Note: the PDK is modified. The flow below ran on IHP SG13G2 with a modified .lib file, in which the cells' delays, pin capacitances and power were randomly rescaled. The results are therefore not those of the original IHP SG13G2. The other PDK files (.lef, .gds, wire RC) are unchanged.

**src/rtl/leitor_sequencia.sv**
```systemverilog
// leitor_sequencia: read side of the LED-sequence memory. Fetches one 64-bit word per
// address and plays it as num_codigos LED codes (LSB code first), each held for
// ciclos_passo cycles. Never writes the memory.
module leitor_sequencia #(
  parameter int bits_palavra  = 64,
  parameter int end_registros = 10,
  parameter int bits_led      = 2,
  parameter int num_codigos   = 32,
  parameter int ciclos_passo  = 4
) (
  input  logic                     clock,
  input  logic                     reset,
  input  logic                     inicio,
  input  logic                     cancelar,
  input  logic [end_registros-1:0] end_inicial,
  input  logic [end_registros:0]   num_palavras,
  output logic [end_registros-1:0] mem_endereco,
  output logic                     mem_hab_escrita,
  input  logic [bits_palavra-1:0]  mem_dado,
  output logic [bits_led-1:0]      led_codigo,
  output logic                     led_valido,
  output logic [4:0]               indice_led,
  output logic                     ocupado,
  output logic                     concluido
);

  localparam int PW = (ciclos_passo > 1) ? $clog2(ciclos_passo) : 1;
  localparam logic [PW-1:0] ULT_PASSO  = PW'(ciclos_passo - 1);
  localparam logic [4:0]    ULT_INDICE = 5'(num_codigos - 1);

  localparam logic [2:0] OCIOSO  = 3'd0;
  localparam logic [2:0] LE      = 3'd1;
  localparam logic [2:0] CAPTURA = 3'd2;
  localparam logic [2:0] EXIBE   = 3'd3;
  localparam logic [2:0] FIM     = 3'd4;

  logic [2:0]               estado;
  logic [bits_palavra-1:0]  deslocador;
  logic [PW-1:0]            passo;
  logic [end_registros:0]   restantes;

  // Sequencer: fetch, capture and play each word; cancelar pre-empts every advance
  always_ff @(posedge clock) begin
    if (reset) begin
      estado       <= OCIOSO;
      mem_endereco <= '0;
      deslocador   <= '0;
      indice_led   <= '0;
      passo        <= '0;
      restantes    <= '0;
    end else if (cancelar && estado != OCIOSO) begin
      estado <= OCIOSO;
    end else begin
      case (estado)
        OCIOSO: begin
          if (inicio) begin
            if (num_palavras != '0) begin
              mem_endereco <= end_inicial;
              restantes    <= num_palavras;
              estado       <= LE;
            end else begin
              estado <= FIM;
            end
          end
        end
        LE: estado <= CAPTURA;
        CAPTURA: begin
          deslocador <= mem_dado;
          indice_led <= '0;
          passo      <= '0;
          estado     <= EXIBE;
        end
        EXIBE: begin
          if (passo == ULT_PASSO) begin
            if (indice_led != ULT_INDICE) begin
              deslocador <= deslocador >> bits_led;
              indice_led <= indice_led + 5'd1;
              passo      <= '0;
            end else if (restantes > (end_registros+1)'(1)) begin
              restantes    <= restantes - 1'b1;
              mem_endereco <= mem_endereco + 1'b1;
              estado       <= LE;
            end else begin
              estado <= FIM;
            end
          end else begin
            passo <= passo + 1'b1;
          end
        end
        FIM: estado <= OCIOSO;
        default: estado <= OCIOSO;
      endcase
    end
  end

  // Outputs decoded from state; the code tracks the shifter so it holds outside EXIBE
  always_comb begin
    mem_hab_escrita = 1'b0;
    led_codigo      = deslocador[bits_led-1:0];
    led_valido      = (estado == EXIBE);
    ocupado         = (estado != OCIOSO);
    concluido       = (estado == FIM);
  end

endmodule

```
**config.mk**
```make
export PLATFORM = ihp-sg13g2
export DESIGN_NAME = leitor_sequencia
export DESIGN_NICKNAME = d
export VERILOG_FILES = /design/src/rtl/leitor_sequencia.sv
export SDC_FILE = /design/constraint.sdc
export NUM_CORES = 1
export LEC_CHECK = 0
export ABC_AREA = 1
export BUFFER_PORTS_ARGS = -buffer_cell sg13g2_buf_2
export CAP_MARGIN = 25
export CORE_UTILIZATION = 30
export CTS_CLUSTER_SIZE = 4
export DETAILED_ROUTE_END_ITERATION = 12
export LIB_FILES = /design/modified/sg13g2_stdcell_typ_1p20V_25C.lib
export PLACE_DENSITY_LB_ADDON = 0.05
export SLEW_MARGIN = 25
export SYNTH_ARGS = -nofsm -noshare
export SYNTH_HDL_FRONTEND = slang
export SYNTH_SLANG_ARGS = --single-unit
```
**constraint.sdc**
```tcl
create_clock -name clock -period 1.1 [get_ports clock]
set_input_delay 0.055 -clock clock [delete_from_list [all_inputs] [get_ports clock]]
set_output_delay 0.055 -clock clock [all_outputs]
set_load 0.01 [all_outputs]
```
**ihp-sg13g2_excerpts/config.mk**
```make
# Excerpt of ihp-sg13g2/config.mk
# A value set with ?= is a default, which the design's own settings replace.
export DONT_USE_CELLS += \
sg13g2_lgcp_1 \
sg13g2_sighold \
sg13g2_slgcp_1 \
sg13g2_dfrbp_2
export IO_PLACER_V ?= Metal2
export IO_PLACER_H ?= Metal3
export CORE_MARGIN ?= 17.5
export PLACE_DENSITY ?= 0.65
export MIN_ROUTING_LAYER    ?= Metal2
export MAX_ROUTING_LAYER    ?= Metal5
```
**ihp-sg13g2_excerpts/tech.lef**
```lef
# Excerpt of ihp-sg13g2/lef/sg13g2_tech.lef
LAYER Metal2
  TYPE ROUTING ;
  DIRECTION VERTICAL ;
  PITCH 0.48 ;
  WIDTH 0.20 ;
END Metal2
LAYER Metal3
  TYPE ROUTING ;
  DIRECTION HORIZONTAL ;
  PITCH 0.42 ;
  WIDTH 0.20 ;
END Metal3
LAYER Metal4
  TYPE ROUTING ;
  DIRECTION VERTICAL ;
  PITCH 0.48 ;
  WIDTH 0.20 ;
END Metal4
LAYER Metal5
  TYPE ROUTING ;
  DIRECTION HORIZONTAL ;
  PITCH 0.42 ;
  WIDTH 0.20 ;
END Metal5
# Excerpt of ihp-sg13g2/lef/sg13g2_stdcell.lef
SITE CoreSite
  CLASS CORE ;
  SIZE 0.48 BY 3.78 ;
END CoreSite
```
**ihp-sg13g2_excerpts/setRC.tcl**
```tcl
# Excerpt of ihp-sg13g2/setRC.tcl
# Resistance in kohm and capacitance in pF, per um of wire. Final timing uses extracted values instead.
set_layer_rc -layer Metal2 -resistance 2.53519E-03 -capacitance 1.69121E-04
set_layer_rc -layer Metal3 -resistance 1.54329E-03 -capacitance 1.82832E-04
set_layer_rc -layer Metal4 -resistance 6.31424E-04 -capacitance 1.66454E-04
set_layer_rc -layer Metal5 -resistance 6.84051E-04 -capacitance 8.57431E-05
set_wire_rc -signal -resistance 2.07259E-03 -capacitance 1.73072E-04
set_wire_rc -clock -resistance 2.48603E-03 -capacitance 1.44812E-04
```
**ihp-sg13g2_excerpts/modified/cells.lib**
```liberty
/* modified .lib (not the original values) */
/* An excerpt, not the whole library; the values are the modified ones that the flow read. Cells:
   for some kinds of gate, the type with the most total area after synthesis of run 1. It also
   covers part of the worst setup path after synthesis of run 1. Delay tables are given for some
   arcs of that path, cut to the rows and columns near its slews and loads. The other tables are
   samples, cut to their first index points. Everything else is left out. */
/* /design/modified/sg13g2_stdcell_typ_1p20V_25C.lib (modified) */
library (sg13g2_stdcell_typ_1p20V_25C) {
  delay_model : table_lookup;
  capacitive_load_unit (1,pf);
  leakage_power_unit : "1pW";
  time_unit : "1ns";
  voltage_unit : "1V";
  nom_voltage : 1.2;
  power_lut_template (POWER_7x7ds1) {
    variable_1 : input_transition_time;
    variable_2 : total_output_net_capacitance;
  }
  lu_table_template (TIMING_DELAY_7x7ds1) {
    variable_1 : input_net_transition;
    variable_2 : total_output_net_capacitance;
  }
  power_lut_template (passive_POWER_7x1ds1) {
    variable_1 : input_transition_time;
  }
  cell (sg13g2_a21oi_1) {
    area : 9.072;
    cell_leakage_power : 84.713;
    pin (Y) {
      direction : "output";
      function : "!((A1*A2)+B1)";
      internal_power () {
        related_pin : "B1";
        rise_power (POWER_7x7ds1) {
          index_1 ("0.0186, 0.0966, 0.174");
          index_2 ("0.001, 0.0234");
          values ( \
            "0.00138901, 0.00166615", \
            "0.00135219, 0.00151201", \
            "0.00144758, 0.00146459" \
          );
        }
      }
    }
    pin (A1) {
      direction : "input";
      capacitance : 0.00322489;
    }
    pin (A2) {
      direction : "input";
      capacitance : 0.00326295;
    }
    pin (B1) {
      direction : "input";
      capacitance : 0.00307977;
    }
  }
  cell (sg13g2_a21oi_2) {
    area : 14.5152;
    pin (Y) {
      direction : "output";
      function : "!((A1*A2)+B1)";
      timing () {
        related_pin : "A2";
        timing_sense : negative_unate;
        timing_type : combinational;
        cell_rise (TIMING_DELAY_7x7ds1) {
          index_1 ("0.0186, 0.0966, 0.174");
          index_2 ("0.001, 0.0468, 0.078");
          values ( \
            "0.0576248, 0.209867, 0.31194", \
            "0.0887599, 0.247307, 0.349524", \
            "0.106825, 0.278761, 0.382022" \
          );
        }
      }
    }
    pin (A1) {
      direction : "input";
      capacitance : 0.00621995;
    }
    pin (A2) {
      direction : "input";
      capacitance : 0.0065059;
    }
    pin (B1) {
      direction : "input";
      capacitance : 0.00603492;
    }
  }
  cell (sg13g2_and2_1) {
    area : 9.072;
    cell_leakage_power : 88.0704;
    pin (X) {
      direction : "output";
      function : "(A*B)";
      timing () {
        related_pin : "A";
        timing_sense : positive_unate;
        timing_type : combinational;
        cell_rise (TIMING_DELAY_7x7ds1) {
          index_1 ("0.0186, 0.0966");
          index_2 ("0.001, 0.0234, 0.039");
          values ( \
            "0.078894, 0.160748, 0.212754", \
            "0.1172, 0.200212, 0.252128" \
          );
        }
      }
    }
    pin (A) {
      direction : "input";
      capacitance : 0.00272054;
    }
    pin (B) {
      direction : "input";
      capacitance : 0.00271365;
    }
  }
  cell (sg13g2_buf_16) {
    area : 45.36;
    cell_leakage_power : 637.279;
    pin (X) {
      direction : "output";
      function : "A";
      timing () {
        related_pin : "A";
        timing_sense : positive_unate;
        timing_type : combinational;
        cell_fall (TIMING_DELAY_7x7ds1) {
          index_1 ("0.0186, 0.0966");
          index_2 ("0.001, 0.3744, 0.624");
          values ( \
            "0.0643854, 0.132151, 0.168618", \
            "0.10216, 0.171246, 0.207623" \
          );
        }
      }
    }
    pin (A) {
      direction : "input";
      capacitance : 0.0177319;
    }
  }
  cell (sg13g2_dfrbpq_1) {
    area : 48.9888;
    cell_leakage_power : 321.625;
    pin (Q) {
      direction : "output";
      function : "IQ";
      timing () {
        related_pin : "CLK";
        timing_sense : non_unate;
        timing_type : rising_edge;
        cell_rise (TIMING_DELAY_7x7ds1) {
          index_1 ("0.0186, 0.0966");
          index_2 ("0.001, 0.0234, 0.039");
          values ( \
            "0.104729, 0.148443, 0.177464", \
            "0.129902, 0.174, 0.2031" \
          );
        }
      }
    }
    pin (CLK) {
      direction : "input";
      capacitance : 0.00337901;
      internal_power () {
        rise_power (passive_POWER_7x1ds1) {
          index_1 ("0.0186, 0.0966, 0.174");
          values ( \
            "0.0121515, 0.0117266, 0.0117556" \
          );
        }
      }
    }
    pin (D) {
      direction : "input";
      capacitance : 0.00173194;
    }
    pin (RESET_B) {
      direction : "input";
      capacitance : 0.00620573;
    }
    ff (IQ,IQN) {
      clear : "RESET_B'";
      clocked_on : "CLK";
      next_state : "D";
    }
  }
  cell (sg13g2_inv_1) {
    area : 5.4432;
    cell_leakage_power : 42.2121;
    pin (Y) {
      direction : "output";
      function : "!(A)";
    }
    pin (A) {
      direction : "input";
      capacitance : 0.00309685;
    }
  }
  cell (sg13g2_inv_4) {
    area : 10.8864;
    pin (Y) {
      direction : "output";
      function : "!(A)";
      timing () {
        related_pin : "A";
        timing_sense : negative_unate;
        timing_type : combinational;
        cell_fall (TIMING_DELAY_7x7ds1) {
          index_1 ("0.0186, 0.0966, 0.174");
          index_2 ("0.001, 0.0936, 0.156");
          values ( \
            "0.0102467, 0.045432, 0.0673741", \
            "0.0201476, 0.0741365, 0.0980066", \
            "0.0251584, 0.095525, 0.123711" \
          );
        }
      }
    }
    pin (A) {
      direction : "input";
      capacitance : 0.0121188;
    }
  }
  cell (sg13g2_nand2_1) {
    area : 7.2576;
    cell_leakage_power : 28.436;
    pin (Y) {
      direction : "output";
      function : "!(A*B)";
    }
    pin (A) {
      direction : "input";
      capacitance : 0.00401144;
    }
    pin (B) {
      direction : "input";
      capacitance : 0.00413959;
    }
  }
  cell (sg13g2_nand2_2) {
    area : 10.8864;
    pin (Y) {
      direction : "output";
      function : "!(A*B)";
      timing () {
        related_pin : "B";
        timing_sense : negative_unate;
        timing_type : combinational;
        cell_fall (TIMING_DELAY_7x7ds1) {
          index_1 ("0.0186, 0.0966");
          index_2 ("0.001, 0.0468");
          values ( \
            "0.0352168, 0.139844", \
            "0.0602233, 0.178661" \
          );
        }
      }
    }
    pin (A) {
      direction : "input";
      capacitance : 0.00777235;
    }
    pin (B) {
      direction : "input";
      capacitance : 0.00794125;
    }
  }
  cell (sg13g2_nor2_1) {
    area : 7.2576;
    cell_leakage_power : 53.071;
    pin (Y) {
      direction : "output";
      function : "!(A+B)";
      timing () {
        related_pin : "B";
        timing_sense : negative_unate;
        timing_type : combinational;
        cell_fall (TIMING_DELAY_7x7ds1) {
          index_1 ("0.0186, 0.0966, 0.174");
          index_2 ("0.001, 0.0234, 0.039");
          values ( \
            "0.0144795, 0.0486688, 0.0714193", \
            "0.0285097, 0.0790555, 0.103746", \
            "0.0359988, 0.101744, 0.130804" \
          );
        }
      }
      internal_power () {
        related_pin : "B";
        rise_power (POWER_7x7ds1) {
          index_1 ("0.0186, 0.0966, 0.174");
          index_2 ("0.001, 0.0234, 0.039");
          values ( \
            "0.00173909, 0.00206437, 0.00206633", \
            "0.00167415, 0.00186717, 0.00189482", \
            "0.00179412, 0.00184995, 0.00186477" \
          );
        }
      }
    }
    pin (A) {
      direction : "input";
      capacitance : 0.00361841;
    }
    pin (B) {
      direction : "input";
      capacitance : 0.00347368;
    }
  }
  cell (sg13g2_nor2_2) {
    area : 10.8864;
    pin (Y) {
      direction : "output";
      function : "!(A+B)";
      timing () {
        related_pin : "A";
        timing_sense : negative_unate;
        timing_type : combinational;
        cell_rise (TIMING_DELAY_7x7ds1) {
          index_1 ("0.0186, 0.0966");
          index_2 ("0.001, 0.0234");
          values ( \
            "0.0260004, 0.070094", \
            "0.0414005, 0.0903527" \
          );
        }
      }
    }
    pin (A) {
      direction : "input";
      capacitance : 0.00690595;
    }
    pin (B) {
      direction : "input";
      capacitance : 0.00666914;
    }
  }
  cell (sg13g2_o21ai_1) {
    area : 9.072;
    cell_leakage_power : 56.988;
    pin (Y) {
      direction : "output";
      function : "!((A1+A2)*B1)";
      timing () {
        related_pin : "A1";
        timing_sense : negative_unate;
        timing_type : combinational;
        cell_rise (TIMING_DELAY_7x7ds1) {
          index_1 ("0.0186, 0.0966");
          index_2 ("0.001, 0.0234, 0.039");
          values ( \
            "0.0668415, 0.223627, 0.330984", \
            "0.0953483, 0.256032, 0.363672" \
          );
        }
      }
    }
    pin (A1) {
      direction : "input";
      capacitance : 0.00357384;
    }
    pin (A2) {
      direction : "input";
      capacitance : 0.00354104;
    }
    pin (B1) {
      direction : "input";
      capacitance : 0.00340221;
    }
  }
  cell (sg13g2_tiehi) {
    area : 7.2576;
    cell_leakage_power : 43.5496;
    pin (L_HI) {
      direction : "output";
      function : "1";
    }
  }
  cell (sg13g2_xnor2_1) {
    area : 14.5152;
    cell_leakage_power : 122.703;
    pin (Y) {
      direction : "output";
      function : "!(A^B)";
      timing () {
        related_pin : "A";
        timing_sense : non_unate;
        timing_type : combinational;
        cell_rise (TIMING_DELAY_7x7ds1) {
          index_1 ("0.0186, 0.0966");
          index_2 ("0.001, 0.0234");
          values ( \
            "0.0375333, 0.128626", \
            "0.0565371, 0.150822" \
          );
        }
      }
    }
    pin (A) {
      direction : "input";
      capacitance : 0.00573423;
    }
    pin (B) {
      direction : "input";
      capacitance : 0.00519008;
    }
  }
}
```
Results with the modified .lib:
# The excerpt's cells in the synthesized netlist of run 1
[synth_cell_usage]
columns = ["cell_type", "count", "area_um2"]
rows = [
  ["dfrbpq_1", 95, 4653.9],
  ["nor2_1", 218, 1582.2],
  ["a21oi_1", 113, 1025.1],
  ["a21oi_2", 40, 580.6],
  ["inv_1", 48, 261.3],
  ["buf_16", 5, 226.8],
  ["xnor2_1", 5, 72.6],
  ["nor2_2", 4, 43.5],
  ["and2_1", 3, 27.2],
  ["inv_4", 2, 21.8],
  ["nand2_1", 3, 21.8],
  ["nand2_2", 1, 10.9],
  ["o21ai_1", 1, 9.1],
  ["tiehi", 1, 7.3],
  ["other types (11)", 201, 1881.5],
  ["total", 740, 10425.5],
]

# Slew, load and delay along the worst setup path after synthesis of run 1
# Ideal clock, no wire load.
[synth_path_start]
path_kind = "reg-to-reg"
launch_clock_arrival_ns = 0.0000
[synth_arcs]
columns = ["cell_type", "arc", "edges", "input_transition_ns", "fanout", "load_cap_pF", "arc_delay_ns", "t_out_ns"]
rows = [
  ["dfrbpq_1", "CLK to Q", "rise to rise", 0.0000, 4, 0.0182, 0.1321, 0.1321],
  ["nand2_2", "B to Y", "rise to fall", 0.0556, 3, 0.0129, 0.0759, 0.2081],
  ["nor2_2", "B to Y", "fall to rise", 0.0590, 1, 0.0091, 0.0454, 0.2534],
  ["buf_8", "A to X", "rise to rise", 0.0407, 8, 0.0294, 0.0793, 0.3327],
  ["inv_4", "A to Y", "rise to fall", 0.0296, 7, 0.0240, 0.0210, 0.3538],
  ["nor2_2", "A to Y", "fall to rise", 0.0165, 4, 0.0138, 0.0507, 0.4045],
  ["nor2_1", "B to Y", "rise to fall", 0.0498, 1, 0.0065, 0.0301, 0.4346],
  ["nor2_2", "B to Y", "fall to rise", 0.0243, 2, 0.0063, 0.0323, 0.4669],
  ["inv_1", "A to Y", "rise to fall", 0.0303, 3, 0.0132, 0.0337, 0.5006],
  ["nor2_2", "B to Y", "fall to rise", 0.0301, 9, 0.0383, 0.0977, 0.5982],
  ["inv_4", "A to Y", "rise to fall", 0.1145, 9, 0.0469, 0.0500, 0.6482],
  ["buf_16", "A to X", "fall to fall", 0.0363, 10, 0.0900, 0.0892, 0.7374],
  ["buf_16", "A to X", "fall to fall", 0.0338, 10, 0.0641, 0.0832, 0.8206],
  ["a21oi_2", "A2 to Y", "fall to rise", 0.0289, 1, 0.0036, 0.0703, 0.8909],
  ["nor2_1", "B to Y", "rise to fall", 0.0475, 1, 0.0017, 0.0210, 0.9119],
]
[synth_path_end]
arrival_ns = 0.9119
t_required_ns = 1.0193
setup_slack_ns = 0.1073

Results with the modified .lib:
==> summary.json, run 1 <==
{
  "worst_skew_pair.late_latency_ps": 310,
  "slew_headroom_pct": 91.3,
  "finalHoldViolations": 0,
  "cts_sinks": 95,
  "synth-seq-area-share_pct": 44.6,
  "antenna_found_initial": 0,
  "layout.cells.most_common": "sg13g2_nor2_1",
  "floorplan.die_area_mm2": 0.0490,
  "drive_above_1_share_pct": 21.5,
  "place.detailed.hpwl_mm": 16.6,
  "core_mm2": 0.0337,
  "synth-warning-count": 1,
  "required_ps": 1040,
  "detailroute.via_count": 5319,
  "dr.first_iter.drc_count": 140,
  "vdd.ir_drop.worst_mv": 25.3,
  "drv_fanout": 1,
  "worst-setup-path-type": "flip-flop to primary output",
  "leak_uw": 0.922,
  "outcome": "finished, violations left",
  "io_pins": 110,
  "setup_violators_final": 0,
  "final.period_utilization_pct": 94.0,
  "fillers": 2148,
  "detail_route.wirelength_mm": 21.3,
  "cap_violations": 0,
  "viasPerCell": 4.97,
  "start_kind": "flip-flop",
  "crit_path_end_kind": "primary output",
  "grt_max_degree": 17,
  "synth-seq-cells": 95,
  "tritoncts": "done",
  "post_layout_nonfiller_instances": 1070,
  "cp_cell_sequence": "nand2_2 > nor2_2 > buf_8 > buf_8 > buf_8 > buf_2",
  "hold_ws_ps": 16.6,
  "utilization_pct": 43.1,
  "violations": "max-fanout violations",
  "worst-endpoint-arrival_ps": 980,
  "worst_slew_pin_slew_ps": 219,
  "report.power.total_uw": 11700,
  "fin_skew_ps": 5.73,
  "power_density_cells_mw_per_mm2": 806,
  "die_width_um": 221,
  "cts_buffers": 17,
  "multiInputGateArea_mm2": 0.00482,
  "seq_area_mm2": 0.00466,
  "clk_pin_slew_worst_paths_ps": 30,
  "synthesis.instances": 740,
  "syn_to_final_growth_pct": 39.3,
  "finalCriticalPeriod_ps": 1030,
  "detail_route.wl_per_cell_um": 19.9,
  "critical-path-slowest-cell": "sg13g2_dfrbpq_2",
  "commonest_cells_after_routing_fill_and_taps_aside": "sg13g2_nor2_1 (217), sg13g2_buf_2 (124), sg13g2_a21oi_1 (112)",
  "place_inst": 978,
  "crit_family": "buffers and inverters",
  "drtAntennaViolNets": 0,
  "floorplan.initialDensity_pct": 30.9,
  "port_buffers": 108,
  "syn-cell-area_mm2": 0.0104,
  "maxClockFrequency_ghz": 0.968,
  "gp_congestion": 0.504,
  "report.final.slew_viol_count": 0,
  "critPathMaxStageDelay_ps": 140,
  "critical-path-top-cell-by-count": "sg13g2_buf_8",
  "worst-path-buf-inv": 4,
  "syn-mean-instance-area_um2": 14.1,
  "cts-root-buf": "sg13g2_buf_8",
  "rows": 48,
  "drt_first_pass_iters": 4,
  "cts-root-to-sink-buffers": 2,
  "num-nets-final": 1160,
  "y_dimension_of_the_die_um": 221,
  "critical_path_peak_fanout": 8,
  "number_of_global_route_vias_before_repair": 5734,
  "tap-cell-count": 0,
  "cts.htree.levels": 4,
  "grt_util_all_layers_pct": 6.02,
  "detail_route.drc_violations": 0,
  "hold_path.class": "input pin to flip-flop",
  "count_of_different_cell_masters_after_synthesis": 25,
  "antennaDiodeCount": 0,
  "grt_pass1_wl_mm": 34.5,
  "grt_remaining_overflow": 0
}
==> area by class of cell <==
class                   instances  share of cell area (%)
multi-input cells             542                    33.2
flip-flops and latches         95                    32.1
repair buffers                269                    22.7
clock buffers                  18                    5.26
tie cells                      96                    4.80
inverters                      50                    1.96
==> power by group <==
part / switching, uW / total [uW] / internal, uW
combinational: 1660 / 2720 / 1060
sequential: 308 / 6330 / 6020
clock: 1180 / 2660 / 1480
==> stage by stage <==
step	setup WS [ps]	TNS (ps)	instance area, um^2
6_report	66.4	0	14500
5_1_grt	-4.32	-16.0	14500
2_1_floorplan	107	0	11100
3_3_place_gp	18.9	0	12500
4_1_cts	2.39	0	14400
3_5_place_dp	-3.30	-3.76	12500
==> layer usage <==
metal / GRT usage [%] / up-vias / wire length, um
Metal1: - / 3015 / -
Metal2: 14.2 / 2276 / 11300
Metal3: 10.2 / 28 / 9880
Metal4: 0.0179 / 0 / 138
Metal5: 0 / - / 0
==> worst min-delay path: stages <==
cell            delay, ps
sg13g2_buf_2           60
sg13g2_nor2b_1         40
sg13g2_a21oi_1         50
sg13g2_nor2_1          40
sg13g2_a21oi_2         40
sg13g2_nor2_1          20
==> state kept, by name, indices dropped and copies added (netlist names) <==
register / count
passo: 2
estado: 3
deslocador: 64
mem_endereco: 10
restantes: 11
indice_led: 5
==> logic make-up (layout without fill, tap and decap cells) <==
| logic type | after synthesis | after routing | synth area share (%) |
|---|---|---|---|
| simple gates | 383 | 383 | 29.8 |
| compound gates | 154 | 154 | 15.5 |
| buf+inv | 101 | 337 | 9.24 |
| flops | 95 | 95 | 44.6 |
| xor+xnor | 5 | 5 | 0.696 |
| other cells | 2 | 96 | 0.139 |
==> synthesized netlist by cell type, drive strengths merged <==
| master | n | area (um^2) |
|---|---|---|
| nor2 | 222 | 1630 |
| xnor2 | 5 | 72.6 |
| nand2 | 4 | 32.7 |
| nor4 | 7 | 76.2 |
| nor2b | 94 | 853 |
| inv | 50 | 283 |
| a21oi | 153 | 1610 |
| nor3 | 51 | 470 |
| nand3b | 1 | 12.7 |
| buf | 51 | 680 |
| and2 | 3 | 27.2 |
| tiehi | 1 | 7.26 |
| nand3 | 1 | 9.07 |
| tielo | 1 | 7.26 |
| o21ai | 1 | 9.07 |
| dfrbpq | 95 | 4650 |
==> path summary, 6_finish.rpt <==
check	slack, ps	end	startpoint	depth (start not counted)
hold reg to reg	200	passo[0]	passo[0]	2
setup reg to reg	70	deslocador[61]	estado[0]	13
setup / recovery	70	led_valido	estado[0]	6
hold / removal	20	deslocador[49]	mem_dado[49]	6
==> timing repair <==
action,in CTS,in global routing
hold buffers,70,1
gates cloned,0,0
endpoints found under the hold margin,71,1
gates resized for setup,6,13
setup buffers,0,3
endpoints found under the setup margin,3,74
pin swaps,0,4
(Power assumes the default switching activity.)
==> run 2: changes to the inputs <==
==> constraint.sdc (replaced) <==
create_clock -name clock -period 1.1 [get_ports clock]
set_input_delay 0.11 -clock clock [delete_from_list [all_inputs] [get_ports clock]]
set_output_delay 0.11 -clock clock [all_outputs]
set_load 0.01 [all_outputs]
Results with the modified .lib:
==> run 2 against run 1 <==
Effect of this change: sequential power hardly changed; the flow still finishes with violations (max-fanout violations); routed wire length is 0.53% higher; largest power group unchanged; clock power hardly changed; via count is 2.9% lower; highest routed layer unchanged; sequential share of layout area is 1.4 points higher.
==> summary.json, run 2 (same netlist as run 1, synthesis figures left out) <==
{
  "largest-register": "deslocador",
  "grt_util_metal2": {"value": 13.7, "unit": "%", "change": "-0.49 points"},
  "tap-cell-count": {"value": 0, "change": "unchanged"},
  "required": {"value": 1330, "unit": "ps", "change": "+290 ps"},
  "setup_violators_final": {"value": 0, "change": "unchanged"},
  "flip_flop_count_of_the_largest_register_after_layout": {"value": 64, "change": "unchanged"},
  "report.power.total": {"value": 11900, "unit": "uW", "change": "+1.7%"},
  "rows": {"value": 48, "change": "unchanged"},
  "crit_path_end_kind": "flip-flop",
  "dr_wl_metal3": {"value": 9.84, "unit": "mm", "change": "-0.38%"},
  "detail_route.wirelength": {"value": 21.4, "unit": "mm", "change": "+0.53%"},
  "leak": {"value": 0.946, "unit": "uW", "change": "+2.6%"},
  "antennaDiodeCount": {"value": 0, "change": "unchanged"},
  "core": {"value": 0.0337, "unit": "mm^2", "change": "unchanged"},
  "worst_skew_pair.late_latency": {"value": 310, "unit": "ps", "change": "about the same"},
  "maxClockFrequency": {"value": 0.941, "unit": "GHz", "change": "-2.7%"},
  "drt_first_pass_iters": {"value": 4, "change": "unchanged"},
  "drive_above_1_share": {"value": 27.0, "unit": "%", "change": "+5.5 points"},
  "grt_remaining_overflow": {"value": 0, "change": "unchanged"},
  "detailroute.via_count": {"value": 5164, "change": "-2.9%"},
  "tritoncts": "done",
  "drt-metal2-wl": {"value": 11.3, "unit": "mm", "change": "+0.11%"},
  "layout.cells.most_common": "sg13g2_nor2_1",
  "vdd.ir_drop.worst": {"value": 8.75, "unit": "mV", "change": "-65%"},
  "slew_headroom": {"value": 91.7, "unit": "%", "change": "+0.41 points"},
  "viasPerCell": {"value": 5.08, "change": "+2.1%"},
  "port_buffers": {"value": 108, "change": "unchanged"},
  "violations": "max-fanout violations",
  "timing.final.ws_setup": {"value": 37.8, "unit": "ps", "change": "-28.6 ps"},
  "outcome": "finished, violations left",
  "floorplan.initialDensity": {"value": 30.9, "unit": "%", "change": "unchanged"},
  "grt_pass1_wl": {"value": 33.3, "unit": "mm", "change": "-3.4%"},
  "power_density_cells": {"value": 854, "unit": "mW/mm^2", "change": "+6.0%"},
  "dr.first_iter.drc_count": {"value": 172, "change": "+23%"},
  "place_ws": {"value": -20.5, "unit": "ps", "change": "-17.2 ps"},
  "hold_path.class": "input pin to flip-flop",
  "layout_top_registers": "deslocador: 64 flops, restantes: 11 flops, mem_endereco: 10 flops",
  "floorplan.die_area": {"value": 0.0490, "unit": "mm^2", "change": "unchanged"},
  "finalHoldViolations": {"value": 0, "change": "unchanged"},
  "worst_slew_pin_slew": {"value": 209, "unit": "ps", "change": "-10.2 ps"},
  "num-nets-final": {"value": 1107, "change": "-4.6%"},
  "metal4_usage": {"value": 0, "unit": "%", "change": "-0.018 points"},
  "cts_sinks": {"value": 95, "change": "unchanged"},
  "commonest_cells_after_routing_fill_and_taps_aside": "sg13g2_nor2_1 (194), sg13g2_buf_2 (128), sg13g2_a21oi_1 (98)",
  "syn_to_final_growth_pct": 33.7,
  "grt_max_degree": {"value": 17, "change": "unchanged"},
  "rsz0062_at_grt": "yes",
  "drv_fanout": {"value": 1, "change": "unchanged"},
  "detail_route.wl_per_cell": {"value": 21.1, "unit": "um", "change": "+5.8%"},
  "final.period_utilization": {"value": 96.6, "unit": "%", "change": "+2.6 points"},
  "grt_util_all_layers": {"value": 5.86, "unit": "%", "change": "-0.16 points"},
  "grt_use_metal3": {"value": 10.1, "unit": "%", "change": "-0.16 points"},
  "routed-wl-metal4": {"value": 277, "unit": "um", "change": "+100%"},
  "cts-root-to-sink-buffers": {"value": 2, "change": "unchanged"},
  "finalCriticalPeriod": {"value": 1060, "unit": "ps", "change": "+28.6 ps"},
  "number_of_global_route_vias_before_repair": {"value": 5421, "change": "-5.5%"},
  "cts_buffers": {"value": 17, "change": "unchanged"},
  "antenna_found_initial": {"value": 0, "change": "unchanged"},
  "layer_with_the_highest_usage_after_global_routing": "Metal2",
  "gp_congestion": {"value": 0.503, "change": "-0.14%"},
  "cap_violations": {"value": 0, "change": "unchanged"},
  "place.detailed.hpwl": {"value": 16.9, "unit": "mm", "change": "+1.5%"},
  "y_dimension_of_the_die": {"value": 221, "unit": "um", "change": "unchanged"},
  "start_kind": "flip-flop",
  "die_width": {"value": 221, "unit": "um", "change": "unchanged"},
  "cts.htree.levels": {"value": 4, "change": "unchanged"},
  "io_pins": {"value": 110, "change": "unchanged"},
  "detail_route.drc_violations": {"value": 0, "change": "unchanged"},
  "drtAntennaViolNets": {"value": 0, "change": "unchanged"},
  "report.final.slew_viol_count": {"value": 0, "change": "unchanged"},
  "worst-setup-path-type": "flip-flop to flip-flop",
  "clk_pin_slew_worst_paths": {"value": 30, "unit": "ps", "change": "about the same"},
  "worst-endpoint-arrival": {"value": 1290, "unit": "ps", "change": "+310 ps"},
  "fin_skew": {"value": 2.53, "unit": "ps", "change": "-3.20 ps"},
  "critical_path_peak_fanout": {"value": 8, "change": "unchanged"},
  "cts-root-buf": "sg13g2_buf_8"
}
[run 2: cell types whose count changed in the layout (fill, tap and decap cells not counted), moves of 6 or more]
cell | previous run | this run
sg13g2_dlygate4sd3_1 | 71 | 6
sg13g2_nor2_1 | 217 | 194
sg13g2_a21oi_1 | 112 | 98
sg13g2_nor2_2 | 5 | 28
sg13g2_buf_1 | 41 | 50
sg13g2_a21oi_2 | 41 | 55
sg13g2_buf_16 | 16 | 24
sg13g2_buf_8 | 27 | 21
[run 2: what timing repair did]
action,4_1_cts,5_1_grt
hold endpoints to repair,6,0
setup buffers,2,15
hold buffers,6,0
pin swaps,2,8
cloned,0,0
gates resized for setup,14,75
setup endpoints to repair,2,84
[run 2: stage by stage]
stage / instance area [um^2] / TNS [ps] / cells / hold WS [ps] / util [%]
2_1_floorplan: 11100 / 0 / 834 / 186 / -
3_3_place_gp: 12400 / 0 / 976 / 198 / 36.7
3_5_place_dp: 12400 / -20.5 / 976 / 196 / 36.7
4_1_cts: 13300 / 0 / 1002 / 4.40 / 39.5
5_1_grt: 13900 / -638 / 1017 / 0.464 / 41.3
6_report: 13900 / 0 / 1017 / 34.9 / 41.3
[run 2: final cells by class]
type | count | area (um^2)
tie | 96 | 697
clock buffer | 18 | 764
inverter | 50 | 294
fill | 2176 | 19800
multi-input combinational | 542 | 5010
timing repair buffer | 216 | 2510
sequential | 95 | 4660
[run 2: layer usage]
layer,vias to the layer above,share of wire [%]
Metal2,2193,53
Metal5,-,0
Metal4,0,1.3
Metal1,2923,-
Metal3,48,46
[run 2: worst paths after layout]
path,startpoint,depth (start not counted),slack (ps),endpoint
setup / recovery,estado[0],12,40,deslocador[49]
setup reg to reg,estado[0],12,40,deslocador[49]
hold / removal,num_palavras[3],5,30,restantes[3]
hold reg to reg,passo[0],2,200,passo[0]
[run 2: report_power, final]
group,switching [uW],internal [uW]
combinational,1780,1150
sequential,312,6020
clock,1160,1480
total,3250,8650
[run 2: critical path: stages (launching register included)]
cell	delay [ps]
sg13g2_dfrbpq_2	130
sg13g2_buf_1	80
sg13g2_nor3_1	170
sg13g2_nor2_1	80
sg13g2_nor2_2	60
sg13g2_inv_2	20
sg13g2_nor2_2	50
sg13g2_inv_4	60
sg13g2_buf_8	100
sg13g2_buf_8	90
sg13g2_nor2_1	60
sg13g2_a21oi_2	40
sg13g2_nor2_1	30
==> run 3: changes to the inputs <==
ABC_AREA = unset   (was 1)
Results with the modified .lib:
==> run 3 against run 2 <==
Effect of this change: the run ends with max-fanout violations, negative setup slack unresolved; via count increased by 4.2%; final cell count increased by 0.88%; worst setup slack got worse by 92 ps; highest routed layer unchanged; die area decreased by 0.84%; first-iteration DRC count decreased by 10%; register-to-register slack got worse by 90 ps; critical path depth decreased by 3.
==> summary.json, run 3 <==
{
  "worst-endpoint-arrival": {"value": 1380, "unit": "ps", "change": "+90 ps"},
  "drive_above_1_share": {"value": 32.1, "unit": "%", "change": "+5.0 points"},
  "synthesis.instances": {"value": 649, "change": "-12%"},
  "layout_top_registers": "deslocador: 64 flops, restantes: 11 flops, mem_endereco: 10 flops",
  "combinationalPowerShare": {"value": 10.3, "unit": "%", "change": "-14 points"},
  "detail_route.wirelength": {"value": 24.4, "unit": "mm", "change": "+14%"},
  "core": {"value": 0.0335, "unit": "mm^2", "change": "-0.52%"},
  "finalCriticalPeriod": {"value": 1150, "unit": "ps", "change": "+91.7 ps"},
  "area_fraction_in_compound_gates_after_synthesis": {"value": 5.92, "unit": "%", "change": "-9.6 points"},
  "utilization": {"value": 46.1, "unit": "%", "change": "+4.7 points"},
  "fin_skew": {"value": 5.74, "unit": "ps", "change": "+3.21 ps"},
  "power_density_cells": {"value": 596, "unit": "mW/mm^2", "change": "-30%"},
  "tap-cell-count": {"value": 0, "change": "unchanged"},
  "worst-setup-path-type": "flip-flop to flip-flop",
  "cts_buffers": {"value": 17, "change": "unchanged"},
  "crit_path_end_kind": "flip-flop",
  "cap_violations": {"value": 0, "change": "unchanged"},
  "dominant_combinational_cell_family_by_area_after_synthesis": "simple AND/OR/NAND/NOR gates",
  "hold_path_startpoint": "mem_dado[59]",
  "io_pins": {"value": 110, "change": "unchanged"},
  "setup_violators_final": {"value": 68, "change": "+68"},
  "vdd.ir_drop.worst": {"value": 20.9, "unit": "mV", "change": "+140%"},
  "timing.final.ws_setup": {"value": -53.9, "unit": "ps", "change": "-91.7 ps"},
  "synth_top_cell_by_area": "sg13g2_dfrbpq_1",
  "antenna_found_initial": {"value": 0, "change": "unchanged"},
  "finalHoldViolations": {"value": 0, "change": "unchanged"},
  "tritoncts": "done",
  "floorplan.initialDensity": {"value": 30.8, "unit": "%", "change": "-0.15 points"},
  "syn_to_final_growth_pct": 49.7,
  "syn-mean-instance-area": {"value": 15.9, "unit": "um^2", "change": "+13%"},
  "cts-root-buf": "sg13g2_buf_8",
  "rsz0062_at_grt": "yes",
  "y_dimension_of_the_die": {"value": 220, "unit": "um", "change": "-0.42%"},
  "worst-path-buf-inv": {"value": 4, "change": "-1"},
  "violations": "max-fanout violations, negative setup slack",
  "seq_power_share": {"value": 58.9, "unit": "%", "change": "+5.7 points"},
  "synth.top_cells.by_count": "sg13g2_nor2_1 (157), sg13g2_dfrbpq_1 (95), sg13g2_nor3_1 (90)",
  "worst_hold_path.endpoint": "deslocador[59]",
  "dr.first_iter.drc_count": {"value": 154, "change": "-10%"},
  "hold_ws": {"value": 28.0, "unit": "ps", "change": "-6.91 ps"},
  "antennaDiodeCount": {"value": 0, "change": "unchanged"},
  "rows": {"value": 48, "change": "unchanged"},
  "detailroute.via_count": {"value": 5382, "change": "+4.2%"},
  "cts.htree.levels": {"value": 4, "change": "unchanged"},
  "reg2reg_capture_point": "deslocador[29]",
  "report.power.total": {"value": 9210, "unit": "uW", "change": "-23%"},
  "port_buffers": {"value": 108, "change": "unchanged"},
  "layout.cells.most_common": "sg13g2_buf_2",
  "reg2reg_setup_slack": {"value": -50, "unit": "ps", "change": "-90 ps"},
  "min_delay_path_depth": {"value": 4, "change": "-1"},
  "worst_slew_pin_slew": {"value": 294, "unit": "ps", "change": "+85.1 ps"},
  "cp_cell_sequence": "and3_1 > nand4_1 > buf_1 > nand4_1 > buf_2 > buf_8 > buf_1 > nor2_1 > nor3_1",
  "worst_skew_pair.late_latency": {"value": 320, "unit": "ps", "change": "about the same"},
  "detail_route.wl_per_cell": {"value": 23.8, "unit": "um", "change": "+13%"},
  "synth-seq-cells": {"value": 95, "change": "unchanged"},
  "internal_power": {"value": 7330, "unit": "uW", "change": "-15%"},
  "synth_xor_area_share": {"value": 0, "unit": "%", "change": "-0.70 points"},
  "power.share.clock": {"value": 30.8, "unit": "%", "change": "+8.6 points"},
  "viasPerCell": {"value": 5.25, "change": "+3.3%"},
  "outcome": "finished, violations left",
  "critPathMaxStageDelay": {"value": 170, "unit": "ps", "change": "about the same"},
  "clk_pin_slew_worst_paths": {"value": 30, "unit": "ps", "change": "about the same"},
  "critical-path-slowest-cell": "sg13g2_and3_1",
  "r2r_cells": {"value": 9, "change": "-3"},
  "gp_congestion": {"value": 0.514, "change": "+2.1%"},
  "synth_top_cells_by_area": "sg13g2_dfrbpq_1 (45%), sg13g2_mux2_1 (12%), sg13g2_nor2_1 (11%)",
  "cts-root-to-sink-buffers": {"value": 2, "change": "unchanged"},
  "grt_pass1_wl": {"value": 36.9, "unit": "mm", "change": "+11%"},
  "leak": {"value": 0.878, "unit": "uW", "change": "-7.2%"},
  "syn-cell-area": {"value": 0.0103, "unit": "mm^2", "change": "-0.99%"},
  "slew_headroom": {"value": 88.3, "unit": "%", "change": "-3.4 points"},
  "synthDominantCellAreaShare": {"value": 45.1, "unit": "%", "change": "+0.45 points"},
  "die_width": {"value": 220, "unit": "um", "change": "-0.42%"},
  "post_synth_and_or_nand_nor_area_fraction": {"value": 29.3, "unit": "%", "change": "-0.46 points"},
  "p_sw_share": {"value": 20.4, "unit": "%", "change": "-6.9 points"},
  "number_of_global_route_vias_before_repair": {"value": 5833, "change": "+7.6%"},
  "maxClockFrequency": {"value": 0.867, "unit": "GHz", "change": "-7.9%"},
  "report.final.slew_viol_count": {"value": 0, "change": "unchanged"},
  "flip_flop_count_of_the_largest_register_after_layout": {"value": 64, "change": "unchanged"},
  "power.switching": {"value": 1870, "unit": "uW", "change": "-42%"},
  "grt_util_all_layers": {"value": 6.55, "unit": "%", "change": "+0.69 points"},
  "cts_sinks": {"value": 95, "change": "unchanged"},
  "grt_max_degree": {"value": 17, "change": "unchanged"},
  "largest-register": "deslocador",
  "synth-seq-area-share": {"value": 45.1, "unit": "%", "change": "+0.45 points"},
  "place_ws": {"value": -135, "unit": "ps", "change": "-115 ps"},
  "critical_path_peak_fanout": {"value": 8, "change": "unchanged"},
  "crit_family": "simple AND/OR/NAND/NOR gates",
  "grt_remaining_overflow": {"value": 0, "change": "unchanged"},
  "floorplan.die_area": {"value": 0.0486, "unit": "mm^2", "change": "-0.84%"},
  "count_of_different_cell_masters_after_synthesis": {"value": 33, "change": "+32%"},
  "hold_path.class": "input pin to flip-flop",
  "required": {"value": 1320, "unit": "ps", "change": "about the same"},
  "finish.instance_area": {"value": 0.0154, "unit": "mm^2", "change": "+11%"},
  "drt_first_pass_iters": {"value": 4, "change": "unchanged"},
  "dpl-instance-area": {"value": 0.0125, "unit": "mm^2", "change": "+1.6%"},
  "post-synth-top-count-cell": "sg13g2_nor2_1",
  "drtAntennaViolNets": {"value": 0, "change": "unchanged"},
  "detail_route.drc_violations": {"value": 0, "change": "unchanged"},
  "start_kind": "flip-flop",
  "drv_fanout": {"value": 1, "change": "unchanged"},
  "final.period_utilization": {"value": 105, "unit": "%", "change": "+8.3 points"},
  "commonest_cells_after_routing_fill_and_taps_aside": "sg13g2_buf_2 (134), sg13g2_buf_1 (106), sg13g2_nor2_1 (104)",
  "synth-warning-count": {"value": 1, "change": "unchanged"},
  "synth.area.mux_share": {"value": 11.6, "unit": "%", "change": "+12 points"},
  "synth_top_flop_cell": "sg13g2_dfrbpq_1",
  "regToRegStartpoint": "indice_led[0]",
  "place.detailed.hpwl": {"value": 18.2, "unit": "mm", "change": "+7.6%"},
  "num-nets-final": {"value": 1102, "change": "-0.45%"}
}
## run 3: cell types whose count changed after synthesis, sizes merged, moves of 36 or more
cell | before | now
nor3 | 51 | 91
nor2b | 94 | 6
mux2 | 0 | 66
inv | 50 | 14
nor2 | 222 | 157
a21oi | 153 | 16
## run 3: area by class of cell
| class | count | area, um^2 |
|---|---|---|
| multi-input cells | 478 | 5450 |
| inverters | 14 | 88.9 |
| clock buffers | 32 | 865 |
| repair buffers | 311 | 3680 |
| fillers | 2055 | 18100 |
| tie cells | 96 | 697 |
| flip-flops and latches | 95 | 4660 |
## run 3: per-layer routing
layer / vias up / wire length [um] / track usage [%]
Metal1: 2968 / - / -
Metal2: 2376 / 12900 / 15.0
Metal3: 38 / 11400 / 11.5
Metal4: 0 / 146 / 0
Metal5: - / 0 / 0
## run 3: how the worst max path moves through the flow
stage | from | endpoint | depth (start not counted)
after global placement | estado[0] | restantes[5] | 8
after CTS | indice_led[1] | restantes[4] | 6
after detailed placement | estado[0] | restantes[4] | 8
after global routing | indice_led[1] | deslocador[29] | 9
final | indice_led[0] | deslocador[29] | 9
after floorplan | indice_led[1] | restantes[0] | 7
## run 3: cells by family (layout without fill, tap and decap cells)
family          Yosys count  after routing
mux                      66             66
other cells               2             96
buf+inv                  74            357
flops                    95             95
simple gates            351            351
compound gates           61             61
## run 3: per-stage QoR
| step | setup TNS (ps) | std cells |
|---|---|---|
| 4_1_cts | -470 | 1010 |
| 2_1_floorplan | -23.6 | 743 |
| 6_report | -1020 | 1026 |
| 3_5_place_dp | -4530 | 925 |
| 5_1_grt | -6310 | 1026 |
| 3_3_place_gp | -5040 | 925 |
## run 3: worst min-delay path, stage by stage
cell	delay (ps)
sg13g2_buf_2	60
sg13g2_mux2_1	90
sg13g2_nor2_2	40
sg13g2_nor3_2	20
## run 3: power by group through the flow
stage               registers (uW)  clock network [uW]  logic (uW)
finish                        5420                2830         950
global route                  5430                3060        1050
CTS                           5420                2910         846
detailed placement            5470                   0         760
global placement              5470                   0         758
floorplan                     5460                   0         480
## run 3: what timing repair did
item	4_1_cts	5_1_grt
pin swaps	10	97
gates cloned	0	0
setup buffers	18	18
gates resized for setup	27	160
setup endpoints to repair	88	93
endpoints found under the hold margin	35	0
hold buffers	35	0
